File: src/rtl/mmio_uart_tx.sv
`default_nettype none
// ============================================================================
// Module   : mmio_uart_tx
// Purpose  : Memory-mapped 8N1 UART transmitter with a TX FIFO. Responds on
//            the CPU data-memory bus beside the data memory.
//            +0 TXDATA (store pushes din[7:0]; loads return 0)
//            +4 STATUS {19'b0, count[12:8], 4'b0, ovf[3], busy[2],
//                       empty[1], full[0]}; store with din[3]=1 clears ovf
// Ports    : clk      - system clock, rising edge
//            rstn     - asynchronous active-low reset
//            addr     - data bus address (window decoded on addr[31:3])
//            din      - store data, only din[7:0] used
//            write_en - store strobe
//            dout     - load data, combinational from addr
//            tx       - serial output, registered, idles high
//            irq      - registered, high while FIFO empty and FSM idle
// Revision : 1.0 - initial release
// ============================================================================
module mmio_uart_tx #(
    parameter logic [31:0] BASE_ADDR  = 32'h0000_FF00,
    parameter int          CLK_DIV    = 868,
    parameter int          FIFO_DEPTH = 16
) (
    input  logic        clk,
    input  logic        rstn,
    input  logic [31:0] addr,
    input  logic [31:0] din,
    input  logic        write_en,
    output logic [31:0] dout,
    output logic        tx,
    output logic        irq
);

    localparam int c_ptr_w = (FIFO_DEPTH > 1) ? $clog2(FIFO_DEPTH) : 1;
    localparam int c_cnt_w = (CLK_DIV > 1) ? $clog2(CLK_DIV) : 1;

    localparam logic [c_cnt_w-1:0] c_baud_reload = c_cnt_w'(CLK_DIV - 1);
    localparam logic [c_cnt_w-1:0] c_cnt_one     = c_cnt_w'(1);
    localparam logic [c_ptr_w-1:0] c_ptr_one     = c_ptr_w'(1);
    localparam logic [4:0]         c_depth       = 5'(FIFO_DEPTH);

    typedef enum logic [1:0] {
        S_IDLE  = 2'd0,
        S_START = 2'd1,
        S_DATA  = 2'd2,
        S_STOP  = 2'd3
    } state_t;

    // ------------------------------------------------------------------
    // State
    // ------------------------------------------------------------------
    logic [7:0]         r_mem [FIFO_DEPTH];
    logic [c_ptr_w-1:0] r_wr_ptr;
    logic [c_ptr_w-1:0] r_rd_ptr;
    logic [4:0]         r_count;
    logic               r_ovf;

    state_t             r_state;
    logic [c_cnt_w-1:0] r_baud_cnt;
    logic [2:0]         r_bit_idx;
    logic [7:0]         r_shift;
    logic               r_tx;
    logic               r_irq;

    // ------------------------------------------------------------------
    // Bus decode
    // ------------------------------------------------------------------
    logic w_hit;
    logic w_wr_data;
    logic w_wr_status;
    logic w_unused_bits;

    assign w_hit         = (addr[31:3] == BASE_ADDR[31:3]);
    assign w_wr_data     = write_en && w_hit && !addr[2];
    assign w_wr_status   = write_en && w_hit &&  addr[2];
    assign w_unused_bits = ^{din[31:8], addr[1:0]};

    // ------------------------------------------------------------------
    // FIFO control. Full is judged on the pre-edge count, so a pop in the
    // same cycle does not make room for a store into a full FIFO.
    // ------------------------------------------------------------------
    logic       w_empty;
    logic       w_full;
    logic       w_busy;
    logic       w_baud_zero;
    logic       w_push;
    logic       w_pop;
    logic [7:0] w_fifo_head;

    assign w_empty     = (r_count == 5'd0);
    assign w_full      = (r_count == c_depth);
    assign w_busy      = (r_state != S_IDLE);
    assign w_baud_zero = (r_baud_cnt == '0);
    assign w_push      = w_wr_data && !w_full;
    assign w_fifo_head = r_mem[r_rd_ptr];

    // The serialiser takes a byte when idle, or back-to-back at the end of
    // a stop bit so consecutive frames have no idle gap.
    assign w_pop = !w_empty &&
                   ((r_state == S_IDLE) || ((r_state == S_STOP) && w_baud_zero));

    always_ff @(posedge clk) begin
        if (w_push) begin
            r_mem[r_wr_ptr] <= din[7:0];
        end
    end

    always_ff @(posedge clk or negedge rstn) begin
        if (!rstn) begin
            r_wr_ptr <= '0;
            r_rd_ptr <= '0;
            r_count  <= 5'd0;
            r_ovf    <= 1'b0;
        end else begin
            if (w_push) begin
                r_wr_ptr <= r_wr_ptr + c_ptr_one;
            end
            if (w_pop) begin
                r_rd_ptr <= r_rd_ptr + c_ptr_one;
            end
            r_count <= r_count + {4'd0, w_push} - {4'd0, w_pop};

            if (w_wr_data && w_full) begin
                r_ovf <= 1'b1;
            end else if (w_wr_status && din[3]) begin
                r_ovf <= 1'b0;
            end
        end
    end

    // ------------------------------------------------------------------
    // Serialiser FSM
    // ------------------------------------------------------------------
    state_t w_next_state;

    always_comb begin
        w_next_state = r_state;
        case (r_state)
            S_IDLE: begin
                if (!w_empty) begin
                    w_next_state = S_START;
                end
            end
            S_START: begin
                if (w_baud_zero) begin
                    w_next_state = S_DATA;
                end
            end
            S_DATA: begin
                if (w_baud_zero && (r_bit_idx == 3'd7)) begin
                    w_next_state = S_STOP;
                end
            end
            S_STOP: begin
                if (w_baud_zero) begin
                    w_next_state = w_empty ? S_IDLE : S_START;
                end
            end
            default: w_next_state = S_IDLE;
        endcase
    end

    always_ff @(posedge clk or negedge rstn) begin
        if (!rstn) begin
            r_state    <= S_IDLE;
            r_baud_cnt <= '0;
            r_bit_idx  <= 3'd0;
            r_shift    <= 8'd0;
            r_tx       <= 1'b1;
            r_irq      <= 1'b1;
        end else begin
            r_state <= w_next_state;
            r_irq   <= w_empty && (w_next_state == S_IDLE);

            case (r_state)
                S_IDLE: begin
                    if (!w_empty) begin
                        r_shift    <= w_fifo_head;
                        r_tx       <= 1'b0;
                        r_baud_cnt <= c_baud_reload;
                    end
                end
                S_START: begin
                    if (w_baud_zero) begin
                        r_tx       <= r_shift[0];
                        r_bit_idx  <= 3'd0;
                        r_baud_cnt <= c_baud_reload;
                    end else begin
                        r_baud_cnt <= r_baud_cnt - c_cnt_one;
                    end
                end
                S_DATA: begin
                    if (w_baud_zero) begin
                        r_baud_cnt <= c_baud_reload;
                        if (r_bit_idx == 3'd7) begin
                            r_tx <= 1'b1;
                        end else begin
                            r_shift   <= {1'b0, r_shift[7:1]};
                            r_tx      <= r_shift[1];
                            r_bit_idx <= r_bit_idx + 3'd1;
                        end
                    end else begin
                        r_baud_cnt <= r_baud_cnt - c_cnt_one;
                    end
                end
                S_STOP: begin
                    if (w_baud_zero) begin
                        if (!w_empty) begin
                            r_shift    <= w_fifo_head;
                            r_tx       <= 1'b0;
                            r_baud_cnt <= c_baud_reload;
                        end
                    end else begin
                        r_baud_cnt <= r_baud_cnt - c_cnt_one;
                    end
                end
                default: begin
                    r_tx <= 1'b1;
                end
            endcase
        end
    end

    // ------------------------------------------------------------------
    // Outputs
    // ------------------------------------------------------------------
    assign tx  = r_tx;
    assign irq = r_irq;

    always_comb begin
        dout = 32'd0;
        if (w_hit && addr[2]) begin
            dout = {19'd0, r_count, 4'd0, r_ovf, w_busy, w_empty, w_full};
        end
    end

endmodule
`default_nettype wire

File: config.mk
export PLATFORM = asap7
export DESIGN_NAME = mmio_uart_tx
export DESIGN_NICKNAME = d
export VERILOG_FILES = /design/src/rtl/mmio_uart_tx.sv
export SDC_FILE = /design/constraint.sdc
export NUM_CORES = 1
export LEC_CHECK = 0
export ABC_AREA = 1
export BUFFER_PORTS_ARGS = -buffer_cell BUFx2_ASAP7_75t_R
export CAP_MARGIN = 20
export CORE_ASPECT_RATIO = 0.7
export CORE_MARGIN = 3
export CORE_UTILIZATION = 25
export CORNER = BC
export DETAILED_ROUTE_END_ITERATION = 6
export PLACE_DENSITY = 0.48
export SLEW_MARGIN = 20
export SYNTH_ARGS = -nofsm -noshare
export SYNTH_HDL_FRONTEND = slang
export SYNTH_SLANG_ARGS = --single-unit
File: constraint.sdc
# times in ps, capacitances in fF
create_clock -name clk -period 280 [get_ports clk]
set_input_delay 42 -clock clk [delete_from_list [all_inputs] [get_ports clk]]
set_output_delay 42 -clock clk [all_outputs]
set_load 0.5 [all_outputs]
==> flow_summary.ini, run 1 <==
[timing]
period_share = 0.9624
period_needed_ps = 269.5
setup_violations = 0
fmax_mhz = 3711
skew_ps = 15.66
relSlewSlack = 0.4280
rsz0062_at_grt = no
tightest_slew_ps = 183.0
slew_viol_final = 0
final.setup.tns_ps = 0
hold_viol = 0

[power]
seq_power_share = 0.417
p_int_mw = 1.445
switching_share = 0.2700
power_density_nw_per_um2 = 12570
leakage_nw = 106.3
pwr-share-clk = 0.552
power_frac_comb = 0.031
p_switching_mw = 0.5344
vdd.ir_drop.worst_uv = 7134

[drt]
maxUsedRoutingLayer = M5
wl_m3_um = 1379
drt_iter0_drc = 129
wl_m2_um = 1632
dr_wl_m4_um = 212
vias = 9551
wl_per_cell_um = 2.397
ant_nets = 0
drtPass1Iterations = 4
drc = 0
via_per_inst = 6.827
drt_wl_total_um = 3354

[logic_synthesis]
ys_warn_count = 1
synth_top_area_share = 0.2700
synthArstFlopShare = 0.2335
ys.flop_type = DFFHQNx1
yosys.area.top_type = DFFHQNx1
postSynthAreaPerCell_sq_um = 0.1260
yosysMostFrequentCell = OAI21x1
syn_area_sq_um = 138.2
yosys-top-cells-count = 212 x OAI21x1, 156 x INVx1, 152 x AO21x1
ys_seq_elements = 167
synthCells = 1097
ys_types = 40
synthTopCellsByArea = DFFHQNx1 27%, OAI21x1 18%, DFFASRHQNx1 11%
seq_area_frac_synth = 0.3770

[finish]
n_antenna_cell = 0
seq_area_sq_um = 52.11
area_delta_synth_final_pct = 13.88
layout-drive-gt1-share = 0.1982
multiInputGateArea_sq_um = 72.24
fin_util = 0.2930
fillers = 2506
fin_nets = 1276

[clock_tree]
clkSinkCount = 167
clockBufferDepth = 2
clkSlewWorstSetupHoldPaths_ps = 15
cts_made_buffers = 17
htreeDepth = 4
insertion_delay_ps = 71
cts_tree = done
cts_root_buf = BUFx8

[flow_run]
drv_cap = 0

[setup_path]
crit_chain = NAND2x2 -> NOR3x2 -> NAND3x2 -> AOI211x1 -> NAND2x2 -> NAND2x2 -> AND2x4 -> FAx1 -> INVx1 -> AO21x1 -> OA21x2 -> XOR2x2
cp_top_family = simple AND/OR/NAND/NOR gates
start_kind = flip-flop
cp_common_cell = NAND2x2
cpPeakStageDelay_ps = 50
crit_path_end_kind = flip-flop
path_max_fanout = 4
worst-path-buf-inv = 1
worstPathArrival_ps = 319
cp_slowest_cell = DFFASRHQNx1
required_ps = 329
crit_type = flip-flop to flip-flop

[die]
core_sq_um = 537.3
pin_count = 101
die_area_sq_um = 875.5
core.rowCount = 71
die_w_um = 34.10
start_util = 0.2573
die_h_um = 25.67

[run_status]
status = finished clean

[placement]
port_buffers = 51
hpwl_um = 2421
routabilityCongestion = 0.5477

[grt]
grt_overflow_total = 0
grt_pass1_wl_um = 5031
grt_max_degree = 26
gr-usage-all-layers = 0.04639
grt_pass1_vias = 8394

[worst_hold_path]
hold_class = input port to async pin
cell usage in the layout (no fill, tap or decap), drive strengths merged:
| cell type | count |
|---|---|
| AND2 | 7 |
| AND3 | 24 |
| AND4 | 2 |
| AO21 | 152 |
| AO22 | 5 |
| AO221 | 1 |
| AO32 | 2 |
| AOI21 | 31 |
| AOI211 | 1 |
| AOI22 | 1 |
| BUF | 129 |
| CKINVDC | 6 |
| DFFASRHQN | 39 |
| DFFHQN | 128 |
| FA | 1 |
| INV | 173 |
| NAND2 | 131 |
| NAND3 | 5 |
| NOR2 | 54 |
| NOR3 | 3 |
| OA21 | 32 |
| OA211 | 1 |
| OAI21 | 212 |
| OAI22 | 4 |
| OR4 | 1 |
| TIEHI | 39 |
| TIELO | 23 |
| XOR2 | 14 |
per-stage QoR:
step                      instances  setup WS (ps)  power, mW  hold WS, ps  instance area (sq um)
after global routing           1399         0.2365      2.031        1.202                  157.4
final                          1399          10.54      1.979        3.067                  157.4
after floorplan                1157         -29.87     0.8935        16.21                  140.9
after global placement         1360          6.802     0.9120        38.13                  148.4
after CTS                      1395          4.882      1.993        1.310                  157.0
after detailed placement       1360          6.809     0.9120        38.81                  148.4
final cells by class:
| cell class | instances | area share |
|---|---|---|
| multi-input cells | 684 | 0.4590 |
| flip-flops and latches | 167 | 0.3310 |
| repair buffers | 112 | 0.05984 |
| inverters | 164 | 0.04705 |
| clock buffers | 17 | 0.03372 |
| well taps | 178 | 0.03298 |
| clock inverters | 15 | 0.01917 |
| tie cells | 62 | 0.01723 |
flip-flops by register name (all words and copies together) (netlist names):
signal and cells:
r_mem 128, r_baud_cnt 10, r_shift 8, r_count 5, r_rd_ptr 4, r_wr_ptr 4
r_bit_idx 3, r_state 2, irq 1, r_ovf 1, tx 1
worst paths after layout:
check,to,slack (ps),depth (start not counted),startpoint
min,irq,3,3,rstn
max,r_count[4],11,12,r_baud_cnt[3]
min in group clk,r_ovf,9,3,write_en
min reg2reg,r_ovf,39,1,r_ovf
max in group asynchronous,r_wr_ptr[2],222,4,rstn
max reg2reg,r_count[4],11,12,r_baud_cnt[3]
worst register-to-register path, stage delays in order, from the launching register on:
cell and delay [ps]:
DFFASRHQNx1 50, NAND2x2 19, NOR3x2 20, NAND3x2 16
AOI211x1 28, NAND2x2 20, NAND2x2 11, AND2x4 16
FAx1 18, INVx1 9, AO21x1 16, OA21x2 13
XOR2x2 23
cells by family (layout without fill, tap and decap cells):
kind of cell,after synthesis,after routing,synth area share
other cells,2,62,0.0006329
compound gates,442,442,0.3398
buf+inv,244,308,0.1005
xor+xnor,14,14,0.01635
fa+ha+maj,1,1,0.001477
simple gates,227,227,0.1642
flops,167,167,0.3770
power by group through the flow:
stage / logic [mW] / registers, mW / clock network (mW)
2_1_floorplan: 0.0416 / 0.852 / 0
3_3_place_gp: 0.0601 / 0.852 / 0
3_5_place_dp: 0.0601 / 0.852 / 0
4_1_cts: 0.0613 / 0.826 / 1.11
5_1_grt: 0.0660 / 0.824 / 1.14
6_report: 0.0613 / 0.826 / 1.09
repair_timing:
action	CTS	global route
hold endpoints to repair	14	0
gates resized for setup	0	2
endpoints found under the setup margin	0	1
hold buffers	3	0
setup buffers	0	4
routing by layer:
layer,vias up,GRT usage
M2,5342,0.1238
M1,3707,-
M4,93,0.01490
M6,0,0
M5,0,0.01265
M7,-,0
M3,409,0.07631
(Power assumes the default switching activity.)
==> run 2, diff against run 1 <==
--- a/config.mk
+++ b/config.mk
@@ -8,13 +8,16 @@
 export ABC_AREA = 1
 export BUFFER_PORTS_ARGS = -buffer_cell BUFx2_ASAP7_75t_R
 export CAP_MARGIN = 20
+export CELL_PAD_IN_SITES_DETAIL_PLACEMENT = 0
+export CELL_PAD_IN_SITES_GLOBAL_PLACEMENT = 1
 export CORE_ASPECT_RATIO = 0.7
 export CORE_MARGIN = 3
 export CORE_UTILIZATION = 25
 export CORNER = BC
 export DETAILED_ROUTE_END_ITERATION = 6
-export PLACE_DENSITY = 0.48
+export PLACE_DENSITY = 0.55
 export SLEW_MARGIN = 20
 export SYNTH_ARGS = -nofsm -noshare
 export SYNTH_HDL_FRONTEND = slang
 export SYNTH_SLANG_ARGS = --single-unit
+export TNS_END_PERCENT = 100
==> run 2 against run 1 <==
Via count rose by 0.60%. Setup slack improved by 2.1 ps. Sequential power about the same. Register-to-register slack improved by 2 ps. Final cell count is 0.29% lower. Maximum frequency rose by 0.79%. Routed wire length up 3.3%. Power increased by 0.31%. Non-clock buffer count decreased by 4. Largest power group unchanged.
==> flow_summary.ini, run 2 (same netlist as run 1, synthesis figures left out) <==
[run_status]
status = finished clean

[timing]
relSlewSlack = 0.4414
tightest_slew_ps = 178.8
rsz0062_at_grt = no
hold_viol = 0
final.setup.tns_ps = 0
slew_viol_final = 0
period_share = 0.9548
period_needed_ps = 267.4
fin_ws_ps = 12.64
setup_violations = 0
fmax_mhz = 3740
skew_ps = 7.227

[finish]
reg_top3 = r_mem x128, r_baud_cnt x10, r_shift x8
regMostFlops = r_mem
final_common_cell = OAI21x1
fillers = 2539
area_delta_synth_final_pct = 13.82
fin_nets = 1272
final_cell_mix = 212 x OAI21x1, 154 x INVx1, 152 x AO21x1, 128 x DFFHQNx1, 103 x NAND2x1
largest_reg_flops = 128
layout-drive-gt1-share = 0.1947
n_antenna_cell = 0

[grt]
grt_pass1_wl_um = 5132
grt_overflow_total = 0
grt_pass1_vias = 8435
use_m4 = 0.01118
gr-usage-all-layers = 0.04762
use_m2 = 0.1265
use_m3 = 0.08096
grt_busiest_layer = M2
grt_max_degree = 39

[drt]
ant_nets = 0
wl_per_cell_um = 2.484
vias = 9608
drc = 0
drtPass1Iterations = 4
via_per_inst = 6.887
drt_iter0_drc = 116
drt_wl_total_um = 3465

[clock_tree]
clockBufferDepth = 2
insertion_delay_ps = 63
clkSinkCount = 167
htreeDepth = 4
cts_tree = done
clkSlewWorstSetupHoldPaths_ps = 13
cts_root_buf = BUFx8
cts_made_buffers = 17

[power]
leakage_nw = 106.3
power_density_nw_per_um2 = 12620
vdd.ir_drop.worst_uv = 6481

[placement]
pre_cts_ws_ps = 4.652
hpwl_um = 2508
port_buffers = 51
routabilityCongestion = 0.5569

[setup_path]
required_ps = 329
worstPathArrival_ps = 316
path_max_fanout = 4
start_kind = flip-flop
crit_path_end_kind = flip-flop
crit_type = flip-flop to flip-flop

[die]
die_area_sq_um = 875.5
start_util = 0.2573
die_w_um = 34.10
core_sq_um = 537.3
core.rowCount = 71
die_h_um = 25.67
pin_count = 101

[worst_hold_path]
hold_class = input port to async pin

[flow_run]
drv_cap = 0
## run 2: cell count changes in the layout (fill, tap and decap cells not counted), moves of 2 or more
cell	before	now
INVx6	4	2
BUFx2	54	52
INVx5	3	6
BUFx3	51	46
BUFx6f	7	10
CKINVDCx9p33	0	2
## run 2: critical path: stages, from the launching register on
cell and delay, ps:
DFFASRHQNx1 52, NAND2x2 17, NOR3x2 17, NAND3x2 16, AOI211x1 25, NAND2x2 20
NAND2x2 10, AND2x4 16, FAx1 19, INVx1 9, AO21x1 16, OA21x2 13
XOR2x2 23
## run 2: final timing paths
path / end / slack, ps / from / cells after the start
max: r_count[4] / 13 / r_baud_cnt[1] / 12
min: r_baud_cnt[2] / 8 / rstn / 2
max reg2reg: r_count[4] / 13 / r_baud_cnt[1] / 12
min reg2reg: r_ovf / 39 / r_ovf / 1
max in group asynchronous: r_shift[5] / 214 / rstn / 3
min in group clk: r_ovf / 10 / write_en / 3
## run 2: metal layers
metal	vias to the layer above	routed length (um)
M1	3699	-
M2	5430	1687
M3	369	1447
M4	106	179
M5	4	150
M6	0	0
M7	-	0
## run 2: stage by stage
step | instances | total power [mW] | util | hold WS, ps | cell area [sq um]
floorplan | 1157 | 0.8935 | - | 16.21 | 140.9
finish | 1395 | 1.985 | 0.2928 | 8.339 | 157.3
global route | 1395 | 2.029 | 0.2928 | 6.850 | 157.3
global placement | 1357 | 0.9131 | 0.2761 | 38.10 | 148.4
detailed placement | 1357 | 0.9132 | 0.2761 | 39.11 | 148.4
CTS | 1390 | 2.000 | 0.2920 | 5.083 | 156.9
## run 2: layout make-up
class                   instances  area [sq um]  share of cell area
inverters                     164         7.407             0.04708
clock buffers                  18         5.424             0.03448
repair buffers                108         9.273             0.05894
flip-flops and latches        167         52.11              0.3312
multi-input cells             684         72.19              0.4589
well taps                     178         5.190             0.03299
tie cells                      62         2.712             0.01724
clock inverters                14         3.018             0.01918
## run 2: power by group
part           internal (mW)  total [mW]  switching (mW)
sequential             0.826       0.826     0.000000570
combinational         0.0155      0.0615          0.0459
clock                  0.605        1.10           0.493
## run 2: timing repair
item,in CTS,in global routing
hold buffers,1,0
setup buffers,0,5
endpoints found under the hold margin,21,0
setup endpoints to repair,0,1
gates resized for setup,0,1
==> run 3, diff against run 2 <==
--- a/config.mk
+++ b/config.mk
@@ -11,7 +11,6 @@
 export CELL_PAD_IN_SITES_DETAIL_PLACEMENT = 0
 export CELL_PAD_IN_SITES_GLOBAL_PLACEMENT = 1
 export CORE_ASPECT_RATIO = 0.7
-export CORE_MARGIN = 3
 export CORE_UTILIZATION = 25
 export CORNER = BC
 export DETAILED_ROUTE_END_ITERATION = 6
==> run 3 against run 2 <==
Power up 6.8%. Clock power up 12%. Global-route usage up 1.5 points. Register-to-register slack worse by 7 ps. Sequential power about the same. Combinational power about the same. Count of clock-buffer cells in the layout up 6. Maximum frequency down 2.5%. Critical endpoint unchanged. Largest power group unchanged.
==> flow_summary.ini, run 3 (same netlist as run 1, synthesis figures left out) <==
[die]
core_sq_um = 544.8
pin_count = 101
die_w_um = 30.10
start_util = 0.2537
die_area_sq_um = 652.4
die_h_um = 21.67
core.rowCount = 72

[drt]
drt_wl_total_um = 3330
wl_m2_um = 1716
drtPass1Iterations = 4
dr_wl_m4_um = 164
drt_iter0_drc = 116
wl_m3_um = 1377
via_per_inst = 6.776
drc = 0
ant_nets = 0
wl_per_cell_um = 2.368
vias = 9527

[finish]
fin_area_sq_um = 158.1
final_cell_mix = 212 x OAI21x1, 154 x INVx1, 152 x AO21x1, 128 x DFFHQNx1, 103 x NAND2x1
regMostFlops = r_mem
layout-drive-gt1-share = 0.2000
n_antenna_cell = 0
reg_top3 = r_mem x128, r_baud_cnt x10, r_shift x8
area_delta_synth_final_pct = 14.37
largest_reg_flops = 128
final_common_cell = OAI21x1
fin_nets = 1280

[power]
pwr-share-clk = 0.581
vdd.ir_drop.worst_uv = 5839
power_frac_comb = 0.029
seq_power_share = 0.390
switching_share = 0.2272
leakage_nw = 108.9
power_density_nw_per_um2 = 13420
p_int_mw = 1.639
p_switching_mw = 0.4818

[setup_path]
required_ps = 329
path_max_fanout = 3
crit_path_end_kind = flip-flop
timing.rr.start = r_baud_cnt[1]
rrSetupSlack_ps = 6
regToRegEndpoint = r_count[4]
start_kind = flip-flop
worstPathArrival_ps = 323
crit_type = flip-flop to flip-flop
r2r_cells = 12

[timing]
skew_ps = 7.350
tightest_slew_ps = 186.9
setup_violations = 0
period_needed_ps = 274.1
relSlewSlack = 0.4160
slew_viol_final = 0
period_share = 0.9790
fmax_mhz = 3648
rsz0062_at_grt = yes
final.setup.tns_ps = 0
hold_viol = 0

[clock_tree]
clockBufferDepth = 2
insertion_delay_ps = 64
cts_made_buffers = 17
cts_root_buf = BUFx8
clkSlewWorstSetupHoldPaths_ps = 15
htreeDepth = 4
cts_tree = done
clkSinkCount = 167

[placement]
hpwl_um = 2377
place_area_sq_um = 148.9
routabilityCongestion = 0.5464
port_buffers = 51

[grt]
grt_pass1_wl_um = 4992
grt_overflow_total = 0
use_m4 = 0.01679
grt_max_degree = 25
grt_pass1_vias = 8570
use_m2 = 0.1771
gr-usage-all-layers = 0.06241
use_m3 = 0.1016
grt_busiest_layer = M2

[worst_hold_path]
hold_class = input port to async pin

[flow_run]
drv_cap = 0

[run_status]
status = finished clean
[run 3: changes by cell type in the layout (fill, tap and decap cells not counted), sizes merged]
cell	previous run	this run
CKINVDC	6	0
BUF	126	140
[run 3: cell type report]
type | instances | area [sq um]
fillers | 2601 | 386.7
inverters | 164 | 7.407
multi-input cells | 684 | 72.19
repair buffers | 116 | 10.05
flip-flops and latches | 167 | 52.11
tie cells | 62 | 2.712
well taps | 181 | 5.278
clock buffers | 24 | 7.523
clock inverters | 8 | 0.8165
[run 3: worst max path at each step]
stage,start,end,depth (start not counted)
floorplan,r_baud_cnt[0],r_count[4],12
global placement,r_baud_cnt[1],r_count[4],12
detailed placement,r_baud_cnt[2],r_count[4],12
CTS,r_baud_cnt[1],r_count[4],12
global route,r_baud_cnt[1],r_count[4],12
finish,r_baud_cnt[1],r_count[4],12
[run 3: critical path, stage by stage (launching register included)]
cell	delay, ps
DFFASRHQNx1	54
NAND2x2	17
NOR3x2	17
NAND3x2	19
AOI211x1	26
NAND2x2	20
NAND2x2	8
AND2x4	16
FAx1	20
INVx1	9
AO21x1	16
OA21x2	13
XOR2x2	23
[run 3: power by group through the flow]
| stage | sequential, mW | combinational, mW | clock [mW] |
|---|---|---|---|
| 4_1_cts | 0.827 | 0.0618 | 1.25 |
| 2_1_floorplan | 0.852 | 0.0416 | 0 |
| 3_5_place_dp | 0.852 | 0.0605 | 0 |
| 3_3_place_gp | 0.852 | 0.0605 | 0 |
| 6_report | 0.827 | 0.0613 | 1.23 |
| 5_1_grt | 0.826 | 0.0653 | 1.28 |
[run 3: metal layers]
metal | up-vias | part of all wire
M1 | 3716 | -
M2 | 5392 | 0.52
M3 | 324 | 0.41
M4 | 91 | 0.049
M5 | 2 | 0.021
M6 | 2 | 0
M7 | - | 0
[run 3: stage by stage]
| step | std cells | util | total power [mW] | hold slack, ps | worst slack (ps) |
|---|---|---|---|---|---|
| after floorplan | 1157 | - | 0.8935 | 16.21 | -29.87 |
| after global placement | 1364 | 0.2733 | 0.9124 | 37.92 | 4.729 |
| after detailed placement | 1364 | 0.2733 | 0.9124 | 38.32 | 4.584 |
| after CTS | 1400 | 0.2892 | 2.138 | 7.817 | 2.805 |
| after global routing | 1406 | 0.2901 | 2.166 | 6.397 | -3.651 |
| final | 1406 | 0.2901 | 2.121 | 8.581 | 5.882 |
[run 3: timing repair]
action | in CTS | in global routing
setup buffers | 0 | 6
endpoints found under the hold margin | 15 | 0
gates resized for setup | 0 | 1
setup endpoints to repair | 0 | 1
hold buffers | 4 | 0
